==> src/rtl/passthru_arb_pkg.sv <==
// Shared types and helpers for the round-robin pass-through arbiter.
package passthru_arb_pkg;

  typedef enum logic {
    IDLE = 1'b0,
    LOCK = 1'b1
  } arb_state_e;

  localparam int DEF_NUM_REQ = 4;
  localparam int SRC_W       = $clog2(DEF_NUM_REQ);
  localparam int EXT_MAX_W   = 64;

  // Sign- or zero-extend the low in_w bits of d to the full EXT_MAX_W width.
  function automatic logic [EXT_MAX_W-1:0] ext_data(input logic [EXT_MAX_W-1:0] d,
                                                     input int in_w,
                                                     input logic is_signed);
    logic [EXT_MAX_W-1:0] r;
    logic fill;
    fill = is_signed & d[in_w-1];
    for (int i = 0; i < EXT_MAX_W; i++) begin
      r[i] = (i < in_w) ? d[i] : fill;
    end
    return r;
  endfunction

endpackage

==> src/rtl/rr_picker.sv <==
// Rotate-priority picker: first set request at or after ptr_i, wrapping at NUM_REQ.
module rr_picker #(
  parameter int NUM_REQ = 4,
  parameter int SW      = 2
) (
  input  logic [NUM_REQ-1:0] req_i,
  input  logic [SW-1:0]      ptr_i,
  output logic [SW-1:0]      winner_o,
  output logic               any_valid_o
);

  logic [SW:0]   sum;
  logic [SW-1:0] idx;

  always_comb begin
    winner_o    = '0;
    any_valid_o = 1'b0;
    sum         = '0;
    idx         = '0;
    for (int k = 0; k < NUM_REQ; k++) begin
      sum = {1'b0, ptr_i} + (SW+1)'(k);
      if (sum >= (SW+1)'(NUM_REQ)) sum = sum - (SW+1)'(NUM_REQ);
      idx = sum[SW-1:0];
      if (!any_valid_o && req_i[idx]) begin
        winner_o    = idx;
        any_valid_o = 1'b1;
      end
    end
  end

endmodule

==> src/rtl/passthru_rr_arbiter.sv <==
// Round-robin arbiter with packet locking feeding one registered, width-extending output lane.
module passthru_rr_arbiter
  import passthru_arb_pkg::*;
#(
  parameter int NUM_REQ   = DEF_NUM_REQ,
  parameter int IN_WIDTH  = 29,
  parameter int OUT_WIDTH = 32,
  localparam int SW       = (NUM_REQ > 1) ? $clog2(NUM_REQ) : 1
) (
  input  logic                        clk,
  input  logic                        rst,
  input  logic [NUM_REQ-1:0]          req_valid,
  output logic [NUM_REQ-1:0]          req_ready,
  input  logic [NUM_REQ*IN_WIDTH-1:0] req_data,
  input  logic [NUM_REQ-1:0]          req_signed,
  input  logic [NUM_REQ-1:0]          req_last,
  output logic                        out_valid,
  input  logic                        out_ready,
  output logic [OUT_WIDTH-1:0]        out_data,
  output logic                        out_last,
  output logic [SW-1:0]               out_src,
  output logic                        busy
);

  arb_state_e           state_q, state_d;
  logic [SW-1:0]        rr_ptr_q, rr_ptr_d;
  logic [SW-1:0]        gnt_q, gnt_d;
  logic                 out_valid_q;
  logic [OUT_WIDTH-1:0] out_data_q;
  logic                 out_last_q;
  logic [SW-1:0]        out_src_q;

  logic [SW-1:0]        pick_winner, winner, next_ptr;
  logic                 pick_any, have_grant, can_load, accept;
  logic [IN_WIDTH-1:0]  sel_data;
  logic                 sel_signed, sel_last;
  logic [EXT_MAX_W-1:0] wide, ext_wide;

  rr_picker #(.NUM_REQ(NUM_REQ), .SW(SW)) u_picker (
    .req_i      (req_valid),
    .ptr_i      (rr_ptr_q),
    .winner_o   (pick_winner),
    .any_valid_o(pick_any)
  );

  // While locked the granted requester keeps ready even if it drops valid.
  always_comb begin
    winner     = (state_q == LOCK) ? gnt_q : pick_winner;
    have_grant = (state_q == LOCK) || pick_any;
    can_load   = !out_valid_q || out_ready;
    req_ready  = '0;
    sel_data   = '0;
    sel_signed = 1'b0;
    sel_last   = 1'b0;
    for (int i = 0; i < NUM_REQ; i++) begin
      if (SW'(i) == winner) begin
        req_ready[i] = have_grant && can_load && !rst;
        sel_data     = req_data[i*IN_WIDTH +: IN_WIDTH];
        sel_signed   = req_signed[i];
        sel_last     = req_last[i];
      end
    end
    accept = |(req_valid & req_ready);
    wide   = '0;
    wide[IN_WIDTH-1:0] = sel_data;
    ext_wide = ext_data(wide, IN_WIDTH, sel_signed);
    next_ptr = (winner == SW'(NUM_REQ-1)) ? '0 : winner + SW'(1);
  end

  always_comb begin
    state_d  = state_q;
    rr_ptr_d = rr_ptr_q;
    gnt_d    = gnt_q;
    case (state_q)
      IDLE: begin
        if (accept) begin
          if (sel_last) begin
            rr_ptr_d = next_ptr;
          end else begin
            state_d = LOCK;
            gnt_d   = winner;
          end
        end
      end
      LOCK: begin
        if (accept && sel_last) begin
          state_d  = IDLE;
          rr_ptr_d = next_ptr;
        end
      end
      default: state_d = IDLE;
    endcase
  end

  always_ff @(posedge clk) begin
    if (rst) begin
      state_q     <= IDLE;
      rr_ptr_q    <= '0;
      gnt_q       <= '0;
      out_valid_q <= 1'b0;
      out_data_q  <= '0;
      out_last_q  <= 1'b0;
      out_src_q   <= '0;
    end else begin
      state_q  <= state_d;
      rr_ptr_q <= rr_ptr_d;
      gnt_q    <= gnt_d;
      if (accept) begin
        out_valid_q <= 1'b1;
        out_data_q  <= ext_wide[OUT_WIDTH-1:0];
        out_last_q  <= sel_last;
        out_src_q   <= winner;
      end else if (out_ready) begin
        out_valid_q <= 1'b0;
      end
    end
  end

  assign out_valid = out_valid_q;
  assign out_data  = out_data_q;
  assign out_last  = out_last_q;
  assign out_src   = out_src_q;
  assign busy      = (state_q == LOCK);

endmodule

==> config.mk <==
export PLATFORM = ihp-sg13g2
export DESIGN_NAME = passthru_rr_arbiter
export DESIGN_NICKNAME = d
export VERILOG_FILES = /design/src/rtl/passthru_arb_pkg.sv /design/src/rtl/rr_picker.sv /design/src/rtl/passthru_rr_arbiter.sv
export SDC_FILE = /design/constraint.sdc
export NUM_CORES = 1
export LEC_CHECK = 0
export BUFFER_PORTS_ARGS = -buffer_cell sg13g2_buf_2
export CORE_MARGIN = 25
export CORE_UTILIZATION = 47
export CTS_CLUSTER_DIAMETER = 120
export DETAILED_ROUTE_END_ITERATION = 16
export GPL_ROUTABILITY_DRIVEN = 0
export GPL_TIMING_DRIVEN = 0
export PLACE_DENSITY = 0.83
export SYNTH_ARGS = -nofsm -noshare
export SYNTH_HDL_FRONTEND = slang
export SYNTH_SLANG_ARGS = --single-unit
==> constraint.sdc <==
create_clock -name clk -period 1.7 [get_ports clk]
set_input_delay 0.17 -clock clk [delete_from_list [all_inputs] [get_ports clk]]
set_output_delay 0.17 -clock clk [all_outputs]
set_load 0.005 [all_outputs]
# Word-level counts from Yosys, hierarchy flattened
# Cells that the tools add are included.
dict set report word_totals {
  register_bits 39
  inputBits 131
  out_inout_bits 41
  elab_cells 100
}
dict set report op_classes {
  add_sub_neg 8
  order_cmp 8
  n_eq_ne 7
  muxes 48
  bitwise_logic 4
  reduce_logical 18
}
# operator count
set op_table {}
lappend op_table {{29-bit 2-to-1 mux} 4}
lappend op_table {{2-bit 2-to-1 mux} 13}
lappend op_table {{1-bit 2-to-1 mux} 25}
lappend op_table {{2-bit by 3-bit less-than comparator with 1-bit output, second input constant} 4}
lappend op_table {{3-bit >= comparator, second input constant} 3}
lappend op_table {{1-bit binary-select mux with 2-bit select} 4}
lappend op_table {{2-bit by 1-bit subtractor with 2-bit output, second input constant} 4}
lappend op_table {{2-bit by 2-bit adder with 3-bit output, second input constant} 2}
lappend op_table {{1-bit logical AND} 6}
lappend op_table {{3-bit AND reduction} 2}
lappend op_table {{1-bit zero test} 5}
lappend op_table {{4-bit bitwise AND} 1}
lappend op_table {{2-bit == test, first input constant} 2}
lappend op_table {{2-bit != test, second input constant} 2}
lappend op_table {{2-bit case mux with 2 select lines} 1}
lappend op_table {{4-bit OR reduction} 1}
lappend op_table {{2-bit by 1-bit adder with 3-bit output, second input constant} 1}
lappend op_table {{2-bit by 3-bit >= comparator with 1-bit output, second input constant} 1}
lappend op_table {{2-bit by 1-bit adder with 2-bit output, second input constant} 1}
lappend op_table {{1-bit by 2-bit == test with 1-bit output, first input constant} 1}
lappend op_table {{2-bit == test, second input constant} 1}
lappend op_table {{2-bit zero test} 1}
lappend op_table {{1-bit logical OR} 2}
lappend op_table {{2-bit by 1-bit != test with 1-bit output, second input constant} 1}
lappend op_table {{other kinds (4)} 5}

# Logic depth before layout (Yosys ltp)
# Gate-level depths: netlist of run 1.
dict set report logic_depth {
  depth_word 23
  mapped_depth 12
  depth_no_buf 8
}

# Hierarchy
# From an unflattened synthesis of run 1, not the netlist that was laid out.
dict set report unflattened {
  cells_unflattened 250
  area_unflattened_um2 4889.8
}
# mod n_inst cells_each area_per_inst_um2 seq_area_each_um2
set by_module_without_submodules {}
lappend by_module_without_submodules {passthru_rr_arbiter 1 236 4753.7 1910.6}
lappend by_module_without_submodules {rr_picker 1 14 136.1 0.0}

# Least setup slack after synthesis of run 1
# OpenSTA, ideal clock, no wires.
dict set report synth_path {
  path_kind {register -> register}
  startpoint {reg rr_ptr_q[1]}
  endpoint {reg state_q, in the netlist busy}
  setup_time_ps 118
  arrival_time_ps 1335
  required_time_ps 1582
  setup_slack_ps 247
  path_stages_with_launch 12
  path_buffers 3
  synth_period_minus_slack_ps 1453
  path_cell_list {dfrbpq_1 > inv_1 > a21oi_1 > o21ai_1 > a22oi_1 > buf_8 > mux2_1 > a22oi_1 > buf_4 > buf_8 > nand2b_2 > and3_1}
}
dict set report synth_via {
  elab_chain_len 23
  elab_cells_between_ends 60
  cone_classes {7 x add/sub; 4 x order compare; 3 x eq/ne; 33 x mux; 1 x bitwise; 12 x reduce/logical}
}
# element line_no
set synth_lines {}
lappend synth_lines {{start, declared} passthru_rr_arbiter.sv:26} ;# logic [SW-1:0] rr_ptr_q, rr_ptr_d;
lappend synth_lines {{start signal, assigned} passthru_rr_arbiter.sv:106} ;# rr_ptr_q <= rr_ptr_d;
lappend synth_lines {{parallel branches: the longest is 22 deep, another holds 2-bit by 1-bit adder with 3-bit output} --}
lappend synth_lines {{1-bit case mux with 2 select lines (*)} passthru_rr_arbiter.sv:74} ;# case (state_q)
lappend synth_lines {{end signal, assigned} passthru_rr_arbiter.sv:105} ;# state_q <= state_d;
lappend synth_lines {{end, declared} passthru_rr_arbiter.sv:25} ;# arb_state_e state_q, state_d;
# Every way passes the cells marked *. The select of a mux whose other input is x is not followed.
# A chain may end at the register's enable or synchronous reset.

# Final worst setup path of run 1
dict set report layout_path {
  startpoint {reg rr_ptr_q[1]}
  endpoint {reg out_data_q[3], in the netlist out_data[3]}
}
dict set report layout_via {
  elab_chain_len 20
  elab_cells_between_ends 55
  cone_classes {7 x add/sub; 4 x order compare; 3 x eq/ne; 29 x mux; 1 x bitwise; 11 x reduce/logical}
}
# element line_no
set layout_lines {}
lappend layout_lines {{parallel branches: the longest is 20 deep, another holds 2-bit by 1-bit adder with 3-bit output} --}
lappend layout_lines {{end signal, assigned} passthru_rr_arbiter.sv:110} ;# out_data_q <= ext_wide[OUT_WIDTH-1:0];
lappend layout_lines {{end, declared} passthru_rr_arbiter.sv:29} ;# logic [OUT_WIDTH-1:0] out_data_q;
# Several ways; the timed one is not identified. The select of a mux whose other input is x is not followed.

==> flow_metrics.py, run 1 <==
metrics = {
    "status": {
        "outcome": "finished clean",
    },
    "setup_path": {
        "cp-start-kind": "register",
        "cp_data_required_time_ns": 1.80,
        "critical_path.slowest_cell": "sg13g2_dfrbpq_2",
        "crit_path_end_kind": "register",
        "arrival_ns": 1.74,
        "critical_path.max_fanout": 8,
        "timing.critical_path.mode_cell": "sg13g2_buf_16",
        "crit_path_cell_trace": "nand2_2, a21o_1, a21oi_2, a22oi_1, buf_1, mux2_1, a22oi_1, buf_4, buf_8, buf_16, buf_16, buf_16, nand2_2, a21oi_2",
        "path_class": "register to register",
        "cpPeakStageDelay_ns": 0.22,
    },
    "timing": {
        "timing.fmax_mhz": 608,
        "max_slew.worst_pin.slew_ns": 0.277,
        "hold_violations": 0,
        "final-max-slew-violation-count": 0,
        "final.setup_skew_ns": 0.00360,
        "setup_viol": 0,
        "hold_ws_ns": 0.172,
        "part_of_the_cycle_the_worst_path_needs": 0.968,
        "setup_repair_after_global_routing_missed_its_margin": "yes",
        "drv_fanout": 0,
        "timing.slew.headroom": 0.889,
        "min_period_ns": 1.64,
    },
    "yosys": {
        "post_synth_main_area_contributors": "sg13g2_dfrbpq_1 (40%), sg13g2_mux4_1 (25%), sg13g2_a21oi_1 (7.9%)",
        "synthesis.area_um2": 4800,
        "synthSimpleGateAreaFrac": 0.169,
        "gate_count_after_technology_mapping": 255,
        "synth_largest_area_cell": "sg13g2_dfrbpq_1",
        "largest_family_of_logic_cells_by_synthesized_area": "multiplexers",
        "yosys.cell_count.top_type": "sg13g2_a21oi_1",
        "yosysSeqAreaShare": 0.398,
        "yosys.area_share.xor_xnor": 0.00302,
        "synth_compound_area_frac": 0.104,
        "synth.ff_latch_count": 39,
        "ys.flop_type": "sg13g2_dfrbpq_1",
        "synth.lib_cells_used.distinct": 26,
        "netlist.area_leader.share": 0.398,
        "top_cell_types_by_occurrence_after_synthesis": "sg13g2_a21oi_1 (42), sg13g2_dfrbpq_1 (39), sg13g2_nand2_1 (37), sg13g2_nand2b_1 (34), sg13g2_mux4_1 (31)",
        "synth.area.mux_share": 0.265,
        "synth.yosys.warnings": 1,
        "synthesis.area_per_instance_um2": 18.8,
    },
    "die": {
        "taps": 0,
        "chipHeight_um": 151,
        "fp.coreArea_um2": 9860,
        "initial_core_util": 0.487,
        "core.rowCount": 26,
        "fp.dieArea_um2": 22800,
        "num_io_pins": 172,
        "die_w_um": 151,
    },
    "cts": {
        "cts_tree": "built",
        "htree_num_levels": 3,
        "cts.path.max_buffers": 2,
        "tritoncts_sink_count": 39,
        "clk_pin_slew_worst_paths_ns": 0.04,
        "cts_buffers": 9,
        "clkLatencyLatePin_ns": 0.22,
        "clock-root-buffer": "sg13g2_buf_4",
    },
    "placement": {
        "numPlacedInstances": 484,
        "port_buffers": 171,
        "place_hpwl_mm": 13.3,
    },
    "routing": {
        "routed_wire_length_per_instance_um": 31.6,
        "routed_wl_mm": 16.1,
        "via_count": 2729,
        "detailedRoute.firstPassIterationCount": 4,
        "drcViolationCount": 0,
        "ant_nets_after_route": 0,
        "vias_per_cell": 5.36,
        "drt_first_iter_violations": 221,
    },
    "layout": {
        "insertedDiodeCount": 0,
        "post-route-util": 0.762,
        "finish.cell_count_without_fillers": 509,
        "synthToLayoutAreaGrowth_pct": 56.4,
        "fraction_of_final_layout_cells_sized_beyond_drive_strength_1": 0.493,
        "final_net_count": 641,
    },
    "global_routing": {
        "grt_pass1_wl_mm": 22.4,
        "largest_net_degree_at_the_start_of_global_routing": 9,
        "first_global_vias": 2845,
        "grt_usage": 0.0940,
        "gr-total-overflow": 0,
        "antenna_found_initial": 0,
    },
    "pwr": {
        "totalPowerFinal_mw": 6.01,
        "vdd.ir_drop.worst_mv": 8.93,
        "total_leakage_power_nw": 208,
        "pwr_density_cell_nw_per_um2": 801,
    },
    "min_path": {
        "timing.hold.worst.class": "input port to register",
    },
    "job": {
        "timing.max_cap.violations": 0,
    },
}
==> path summary, 6_finish.rpt <==
check	to	from	slack (ns)	depth (start not counted)
hold / removal	out_valid	out_ready	0.17	3
setup / recovery	out_data[3]	rr_ptr_q[1]	0.06	14
setup reg to reg	out_data[3]	rr_ptr_q[1]	0.06	14
hold reg to reg	out_data[11]	out_data[11]	0.30	2
==> flip-flops by register name, indices dropped and copies added, names as in the netlist <==
| name | cells |
|---|---|
| out_src | 2 |
| out_valid | 1 |
| out_data | 30 |
| busy | 1 |
| out_last | 1 |
| gnt_q | 2 |
| rr_ptr_q | 2 |
==> final cells by class <==
type | instances | area [um2]
Timing Repair Buffer | 208 | 2070
Buffer | 20 | 308
Tie cell | 39 | 283
Sequential cell | 39 | 1910
Clock buffer | 9 | 131
Multi-Input combinational cell | 187 | 2760
Clock inverter | 1 | 5.44
Fill cell | 441 | 2350
Inverter | 6 | 36.3
==> per-stage QoR <==
| step | instance area, um2 | setup WS, ns | setup TNS (ns) |
|---|---|---|---|
| 2_1_floorplan | 5080 | 0.247 | 0 |
| 3_3_place_gp | 6630 | 0.0357 | 0 |
| 3_5_place_dp | 6770 | -0.839 | -26.10 |
| 4_1_cts | 7190 | 0.00288 | 0 |
| 5_1_grt | 7510 | -0.0414 | -0.407 |
| 6_report | 7510 | 0.0551 | 0 |
==> cell usage in the layout (no fill, tap or decap), types with 17 or more instances in the layout <==
cell type | netlist | final
sg13g2_buf_2 | 7 | 178
sg13g2_tiehi | 1 | 39
sg13g2_dfrbpq_1 | 39 | 37
sg13g2_nand2b_1 | 34 | 34
sg13g2_mux4_1 | 31 | 31
sg13g2_buf_1 | 9 | 30
sg13g2_a21oi_1 | 42 | 25
sg13g2_nand2_1 | 37 | 20
sg13g2_nand2_2 | 1 | 18
sg13g2_a21oi_2 | 0 | 17
==> metal layers <==
metal   vias up  track usage  routed length [um]
Metal1     1440            -                   -
Metal2     1236        0.245                8630
Metal3       53        0.143                7090
Metal4        0            0                 341
Metal5        -            0                   0
==> report_power, final <==
part           total [mW]  switching, mW  internal, mW
Clock               0.406          0.210         0.196
Combinational        3.78           1.45          2.34
Sequential           1.83          0.143          1.68
==> kinds of logic (layout without fill, tap and decap cells) <==
kind of cell | Yosys count | after routing
other cells | 1 | 39
simple gates | 96 | 96
mux | 36 | 36
compound gates | 54 | 54
xor+xnor | 1 | 1
flops | 39 | 39
buf+inv | 28 | 244
==> timing repair <==
item | in CTS | in global routing
setup endpoints to repair | 42 | 37
pin swaps | 4 | 17
gates resized for setup | 42 | 46
setup buffers | 7 | 11
hold buffers | 0 | 0
==> critical path, delay by kind of cell (launching register included) <==
kind,cells,cell delay (ns)
flops,1,0.22
buf+inv,6,0.54
simple gates,2,0.10
compound gates,5,0.48
mux,1,0.17
Note: power is estimated with default switching activity, not from simulation.
==> inputs of run 2 (changes only) <==
--- a/config.mk
+++ b/config.mk
@@ -12,7 +12,7 @@
 export DETAILED_ROUTE_END_ITERATION = 16
 export GPL_ROUTABILITY_DRIVEN = 0
 export GPL_TIMING_DRIVEN = 0
-export PLACE_DENSITY = 0.83
+export PLACE_DENSITY_LB_ADDON = 0.1
 export SYNTH_ARGS = -nofsm -noshare
 export SYNTH_HDL_FRONTEND = slang
 export SYNTH_SLANG_ARGS = --single-unit
==> run 2 against run 1 <==
  * Sequential share of layout area decreased by 0.35 points
  * Clock skew about the same
  * First-iteration DRC count decreased by 41%
  * The run now ends with negative setup slack unresolved
  * Utilization increased by 1.1 points
  * Highest routed layer unchanged
  * Via count decreased by 0.59%
  * Setup slack got worse by 0.085 ns
  * Register-to-register slack got worse by 0.08 ns
  * Worst hold slack improved by 0.0081 ns
  * Total power increased by 3.1%
  * Global-route usage decreased by 0.29 points
==> flow_metrics.py, run 2 (synthesis gave the netlist of run 1 again) <==
metrics = {
    "pwr": {
        "vdd.ir_drop.worst_mv": 6.32,
        "pwr_density_cell_nw_per_um2": 814,
        "total_leakage_power_nw": 207,
    },
    "placement": {
        "place_worst_setup_slack_ns": -0.883,
        "place_hpwl_mm": 13.1,
        "port_buffers": 171,
    },
    "layout": {
        "final_net_count": 645,
        "fraction_of_final_layout_cells_sized_beyond_drive_strength_1": 0.476,
        "insertedDiodeCount": 0,
        "largest_register_ffs": 30,
        "synthToLayoutAreaGrowth_pct": 58.6,
        "layout.cells.most_common_list": "sg13g2_buf_2 (177), sg13g2_tiehi (39), sg13g2_dfrbpq_1 (37)",
        "layout.cells.most_common": "sg13g2_buf_2",
        "fillCellCount": 416,
    },
    "timing": {
        "timing.fmax_mhz": 578,
        "final.setup.worst_slack_ns": -0.0294,
        "final.setup_skew_ns": 0.00354,
        "setup_repair_after_global_routing_missed_its_margin": "yes",
        "timing.slew.headroom": 0.902,
        "max_slew.worst_pin.slew_ns": 0.246,
        "min_period_ns": 1.73,
        "setup_viol": 16,
        "part_of_the_cycle_the_worst_path_needs": 1.02,
        "final-max-slew-violation-count": 0,
        "hold_ws_ns": 0.180,
        "drv_fanout": 0,
        "hold_violations": 0,
    },
    "setup_path": {
        "critical_path.reg2reg.startpoint": "rr_ptr_q[1]",
        "r2r-end": "out_data[18]",
        "critical_path.endpoint": "out_data[18]",
        "cp_data_required_time_ns": 1.79,
        "crit_path_end_kind": "register",
        "cp-startpoint": "rr_ptr_q[1]",
        "cp_num_buf_inv": 7,
        "crit_cells": 15,
        "critical_path.slowest_cell": "sg13g2_dfrbpq_2",
        "worst-r2r-cell-count": 15,
        "arrival_ns": 1.82,
        "cpPeakStageDelay_ns": 0.22,
        "critical_path.max_fanout": 8,
        "worst-r2r-setup-slack_ns": -0.03,
        "cp-start-kind": "register",
        "crit_path_cell_trace": "nand2_2, a21o_1, a21oi_2, a22oi_1, buf_8, buf_16, mux2_1, a22oi_1, buf_4, buf_8, buf_16, buf_16, buf_16, nand2_2, a21oi_2",
        "timing.critical_path.mode_cell": "sg13g2_buf_16",
        "path_class": "register to register",
        "critPathTopFamily": "buffers and inverters",
    },
    "global_routing": {
        "gr-total-overflow": 0,
        "first_global_vias": 2804,
        "grt_usage": 0.0911,
        "antenna_found_initial": 0,
        "largest_net_degree_at_the_start_of_global_routing": 9,
        "grt_pass1_wl_mm": 21.7,
    },
    "cts": {
        "clock-root-buffer": "sg13g2_buf_4",
        "cts_tree": "built",
        "tritoncts_sink_count": 39,
        "cts_buffers": 9,
        "cts.path.max_buffers": 2,
        "clkLatencyLatePin_ns": 0.22,
        "htree_num_levels": 3,
        "clk_pin_slew_worst_paths_ns": 0.04,
    },
    "routing": {
        "routed_wire_length_per_instance_um": 30.9,
        "via_count": 2713,
        "vias_per_cell": 5.29,
        "ant_nets_after_route": 0,
        "routed_wl_mm": 15.9,
        "detailedRoute.firstPassIterationCount": 4,
        "drt_first_iter_violations": 130,
        "drcViolationCount": 0,
    },
    "die": {
        "fp.coreArea_um2": 9860,
        "initial_core_util": 0.487,
        "die_w_um": 151,
        "core.rowCount": 26,
        "chipHeight_um": 151,
        "num_io_pins": 172,
        "taps": 0,
        "fp.dieArea_um2": 22800,
    },
    "status": {
        "outcome": "complete, but fails checks",
        "failed_checks": "negative setup slack",
    },
    "min_path": {
        "timing.hold.worst.class": "input port to register",
        "hold_path_startpoint": "out_ready",
    },
    "job": {
        "timing.max_cap.violations": 0,
    },
}
## run 2: changes by cell type in the layout (fill, tap and decap cells not counted), sizes merged
cell / change
buf: +4
## run 2: power by group
group,internal [mW],switching [mW],total (mW)
Clock,0.196,0.205,0.401
Combinational,2.51,1.48,3.99
Sequential,1.68,0.127,1.81
Total,4.39,1.81,6.20
## run 2: worst min-delay path by stage
stage / slack, ns / endpoint / depth (start not counted)
global placement: 0.27 / out_src[1] / 2
floorplan: 0.27 / out_src[1] / 2
CTS: 0.17 / out_valid / 3
global route: 0.18 / out_valid / 3
detailed placement: 0.28 / out_src[1] / 2
finish: 0.18 / out_valid / 3
## run 2: final cells by class
class	count	area (um2)	area share
sequential	39	1910	0.251
multi-input combinational	187	2720	0.357
tie	39	283	0.0372
inverter	6	39.9	0.00524
buffer	22	370	0.0486
clock buffer	9	131	0.0172
timing repair buffer	210	2150	0.283
clock inverter	1	5.44	0.000715
## run 2: worst register-to-register path, stage by stage, from the launching register on
cell             delay [ns]
sg13g2_dfrbpq_2        0.22
sg13g2_nand2_2         0.05
sg13g2_a21o_1          0.12
sg13g2_a21oi_2         0.06
sg13g2_a22oi_1         0.16
sg13g2_buf_8           0.13
sg13g2_buf_16          0.07
sg13g2_mux2_1          0.16
sg13g2_a22oi_1         0.09
sg13g2_buf_4           0.13
sg13g2_buf_8           0.08
sg13g2_buf_16          0.07
sg13g2_buf_16          0.07
sg13g2_buf_16          0.07
sg13g2_nand2_2         0.05
sg13g2_a21oi_2         0.07
## run 2: timing repair
| item | 4_1_cts | 5_1_grt |
|---|---|---|
| pin swaps | 5 | 21 |
| resized for setup | 52 | 33 |
| hold buffers | 0 | 0 |
| setup buffers | 8 | 11 |
| setup endpoints to repair | 42 | 39 |
## run 2: stage by stage
stage / area, um2 / std cells / TNS [ns] / util / power, mW
3_3_place_gp: 6630 / 464 / 0 / 0.672 / 4.78
5_1_grt: 7620 / 513 / -2.35 / 0.772 / 6.50
3_5_place_dp: 6770 / 484 / -26.58 / 0.687 / 4.96
6_report: 7620 / 513 / -0.225 / 0.772 / 6.20
2_1_floorplan: 5080 / 293 / 0 / - / 4.03
4_1_cts: 7320 / 502 / -0.0203 / 0.742 / 5.87
## run 2: metal layers
metal | routed length (um) | global-route usage | part of all wire
Metal3 | 7200 | 0.145 | 0.45
Metal2 | 8430 | 0.229 | 0.53
Metal4 | 232 | 0 | 0.015
Metal5 | 0 | 0 | 0
==> inputs of run 3 (changes only) <==
--- a/config.mk
+++ b/config.mk
@@ -13,6 +13,7 @@
 export GPL_ROUTABILITY_DRIVEN = 0
 export GPL_TIMING_DRIVEN = 0
 export PLACE_DENSITY_LB_ADDON = 0.1
+export RECOVER_POWER = 100
 export SYNTH_ARGS = -nofsm -noshare
 export SYNTH_HDL_FRONTEND = slang
 export SYNTH_SLANG_ARGS = --single-unit
==> run 3 against run 2 <==
  * The flow still finishes with violations (negative setup slack)
  * Critical path depth unchanged
  * Worst hold slack got worse by 0.00055 ns
  * Die area is the same
  * Global-route usage did not move
  * Combinational power barely moved
  * Sequential share of layout area hardly changed
  * Non-clock buffer count did not move
  * Fmax hardly changed
  * Register-to-register slack is essentially flat
  * Clock power is essentially flat
  * Wire length barely moved
  * Critical endpoint unchanged
  * Largest power group unchanged
==> flow_metrics.py, run 3 (synthesis gave the netlist of run 1 again) <==
metrics = {
    "timing": {
        "timing.fmax_mhz": 579,
        "final-max-slew-violation-count": 0,
        "drv_fanout": 0,
        "min_period_ns": 1.73,
        "setup_repair_after_global_routing_missed_its_margin": "yes",
        "hold_violations": 0,
        "max_slew.worst_pin.slew_ns": 0.246,
        "setup_viol": 16,
        "part_of_the_cycle_the_worst_path_needs": 1.02,
        "timing.slew.headroom": 0.902,
        "final.setup_skew_ns": 0.00377,
        "final.setup.worst_slack_ns": -0.0285,
    },
    "job": {
        "timing.max_cap.violations": 0,
    },
    "layout": {
        "largest_register_ffs": 30,
        "finish.cell_count_without_fillers": 513,
        "insertedDiodeCount": 0,
        "fraction_of_final_layout_cells_sized_beyond_drive_strength_1": 0.460,
        "layout.cells.most_common": "sg13g2_buf_2",
        "post-route-util": 0.771,
        "final_net_count": 645,
        "layout.cells.most_common_list": "sg13g2_buf_2 (169), sg13g2_buf_1 (39), sg13g2_tiehi (39)",
        "synthToLayoutAreaGrowth_pct": 58.3,
    },
    "global_routing": {
        "largest_net_degree_at_the_start_of_global_routing": 9,
        "grt_usage": 0.0911,
        "grt_pass1_wl_mm": 21.7,
        "gr-total-overflow": 0,
        "first_global_vias": 2804,
        "antenna_found_initial": 0,
    },
    "pwr": {
        "totalPowerFinal_mw": 6.19,
        "pwr_density_cell_nw_per_um2": 814,
        "vdd.ir_drop.worst_mv": 6.33,
        "total_leakage_power_nw": 206,
    },
    "placement": {
        "place_worst_setup_slack_ns": -0.883,
        "numPlacedInstances": 484,
        "place_hpwl_mm": 13.1,
        "port_buffers": 171,
    },
    "min_path": {
        "min_delay_path_depth": 3,
        "end_point_of_the_most_critical_hold_path": "out_valid",
        "hold_path_startpoint": "out_ready",
        "timing.hold.worst.class": "input port to register",
    },
    "setup_path": {
        "worst-r2r-setup-slack_ns": -0.03,
        "crit_path_end_kind": "register",
        "critical_path.reg2reg.startpoint": "rr_ptr_q[1]",
        "cp-start-kind": "register",
        "arrival_ns": 1.82,
        "path_class": "register to register",
        "r2r-end": "out_data[18]",
        "worst-r2r-cell-count": 15,
        "critical_path.max_fanout": 8,
        "cp_data_required_time_ns": 1.79,
    },
    "routing": {
        "vias_per_cell": 5.29,
        "routed_wire_length_per_instance_um": 30.9,
        "via_count": 2713,
        "ant_nets_after_route": 0,
        "drt_first_iter_violations": 149,
        "routed_wl_mm": 15.8,
        "detailedRoute.firstPassIterationCount": 4,
        "drcViolationCount": 0,
    },
    "cts": {
        "clock-root-buffer": "sg13g2_buf_4",
        "clkLatencyLatePin_ns": 0.21,
        "tritoncts_sink_count": 39,
        "cts_tree": "built",
        "htree_num_levels": 3,
        "cts_buffers": 9,
        "cts.path.max_buffers": 2,
        "clk_pin_slew_worst_paths_ns": 0.04,
    },
    "status": {
        "outcome": "complete, but fails checks",
        "failed_checks": "negative setup slack",
    },
    "die": {
        "fp.dieArea_um2": 22800,
        "initial_core_util": 0.487,
        "taps": 0,
        "die_w_um": 151,
        "fp.coreArea_um2": 9860,
        "num_io_pins": 172,
        "core.rowCount": 26,
        "chipHeight_um": 151,
    },
}
==> run 3: what timing repair did <==
action | CTS | global route
endpoints found under the setup margin | 42 | 39
pin swaps | 5 | 21
setup buffers | 8 | 11
gates resized for setup | 52 | 33
hold buffers | 0 | 0
==> run 3: worst max-delay path by stage <==
stage               slack, ns          from           end  depth (start not counted)
finish                  -0.03   rr_ptr_q[1]  out_data[18]                         15
global route            -0.11   rr_ptr_q[1]  out_data[18]                         15
CTS                     -0.02   rr_ptr_q[1]  out_data[26]                         15
detailed placement      -0.88  req_valid[2]  out_data[27]                         17
global placement         0.02  req_valid[2]          busy                         12
floorplan                0.25   rr_ptr_q[1]          busy                         11
==> run 3: metal layers <==
metal   share of wire  routed length (um)  vias to the layer above  global-route usage
Metal5              0                   0                        -                   0
Metal4          0.021                 333                        0                   0
Metal3           0.45                7190                       57               0.145
Metal2           0.53                8320                     1204               0.229
Metal1              -                   -                     1452                   -
==> run 3: layout make-up <==
| cell class | count | area, um2 |
|---|---|---|
| Multi-Input combinational cell | 187 | 2720 |
| Fill cell | 424 | 2260 |
| Timing Repair Buffer | 210 | 2140 |
| Sequential cell | 39 | 1910 |
| Buffer | 22 | 370 |
| Tie cell | 39 | 283 |
| Clock buffer | 9 | 131 |
| Inverter | 6 | 39.9 |
| Clock inverter | 1 | 5.44 |
==> run 3: per-stage QoR <==
| step | area, um2 | hold slack, ns | TNS, ns |
|---|---|---|---|
| 6_report | 7600 | 0.180 | -0.204 |
| 5_1_grt | 7600 | 0.180 | -2.35 |
| 4_1_cts | 7320 | 0.170 | -0.0203 |
| 3_5_place_dp | 6770 | 0.277 | -26.58 |
| 3_3_place_gp | 6630 | 0.275 | 0 |
| 2_1_floorplan | 5080 | 0.269 | 0 |
==> run 3: power by group <==
part | switching [mW] | internal (mW) | total (mW)
combinational | 1.48 | 2.50 | 3.98
sequential | 0.126 | 1.68 | 1.81
clock | 0.204 | 0.196 | 0.400
total | 1.81 | 4.37 | 6.19
==> run 3: critical path, stage by stage, from the launching register on <==
cell and delay (ns):
sg13g2_dfrbpq_2 0.22, sg13g2_nand2_2 0.05, sg13g2_a21o_1 0.12, sg13g2_a21oi_2 0.06, sg13g2_a22oi_1 0.16, sg13g2_buf_8 0.13, sg13g2_buf_16 0.07, sg13g2_mux2_1 0.16
sg13g2_a22oi_1 0.09, sg13g2_buf_4 0.13, sg13g2_buf_8 0.08, sg13g2_buf_16 0.07, sg13g2_buf_16 0.07, sg13g2_buf_16 0.07, sg13g2_nand2_2 0.05, sg13g2_a21oi_2 0.07
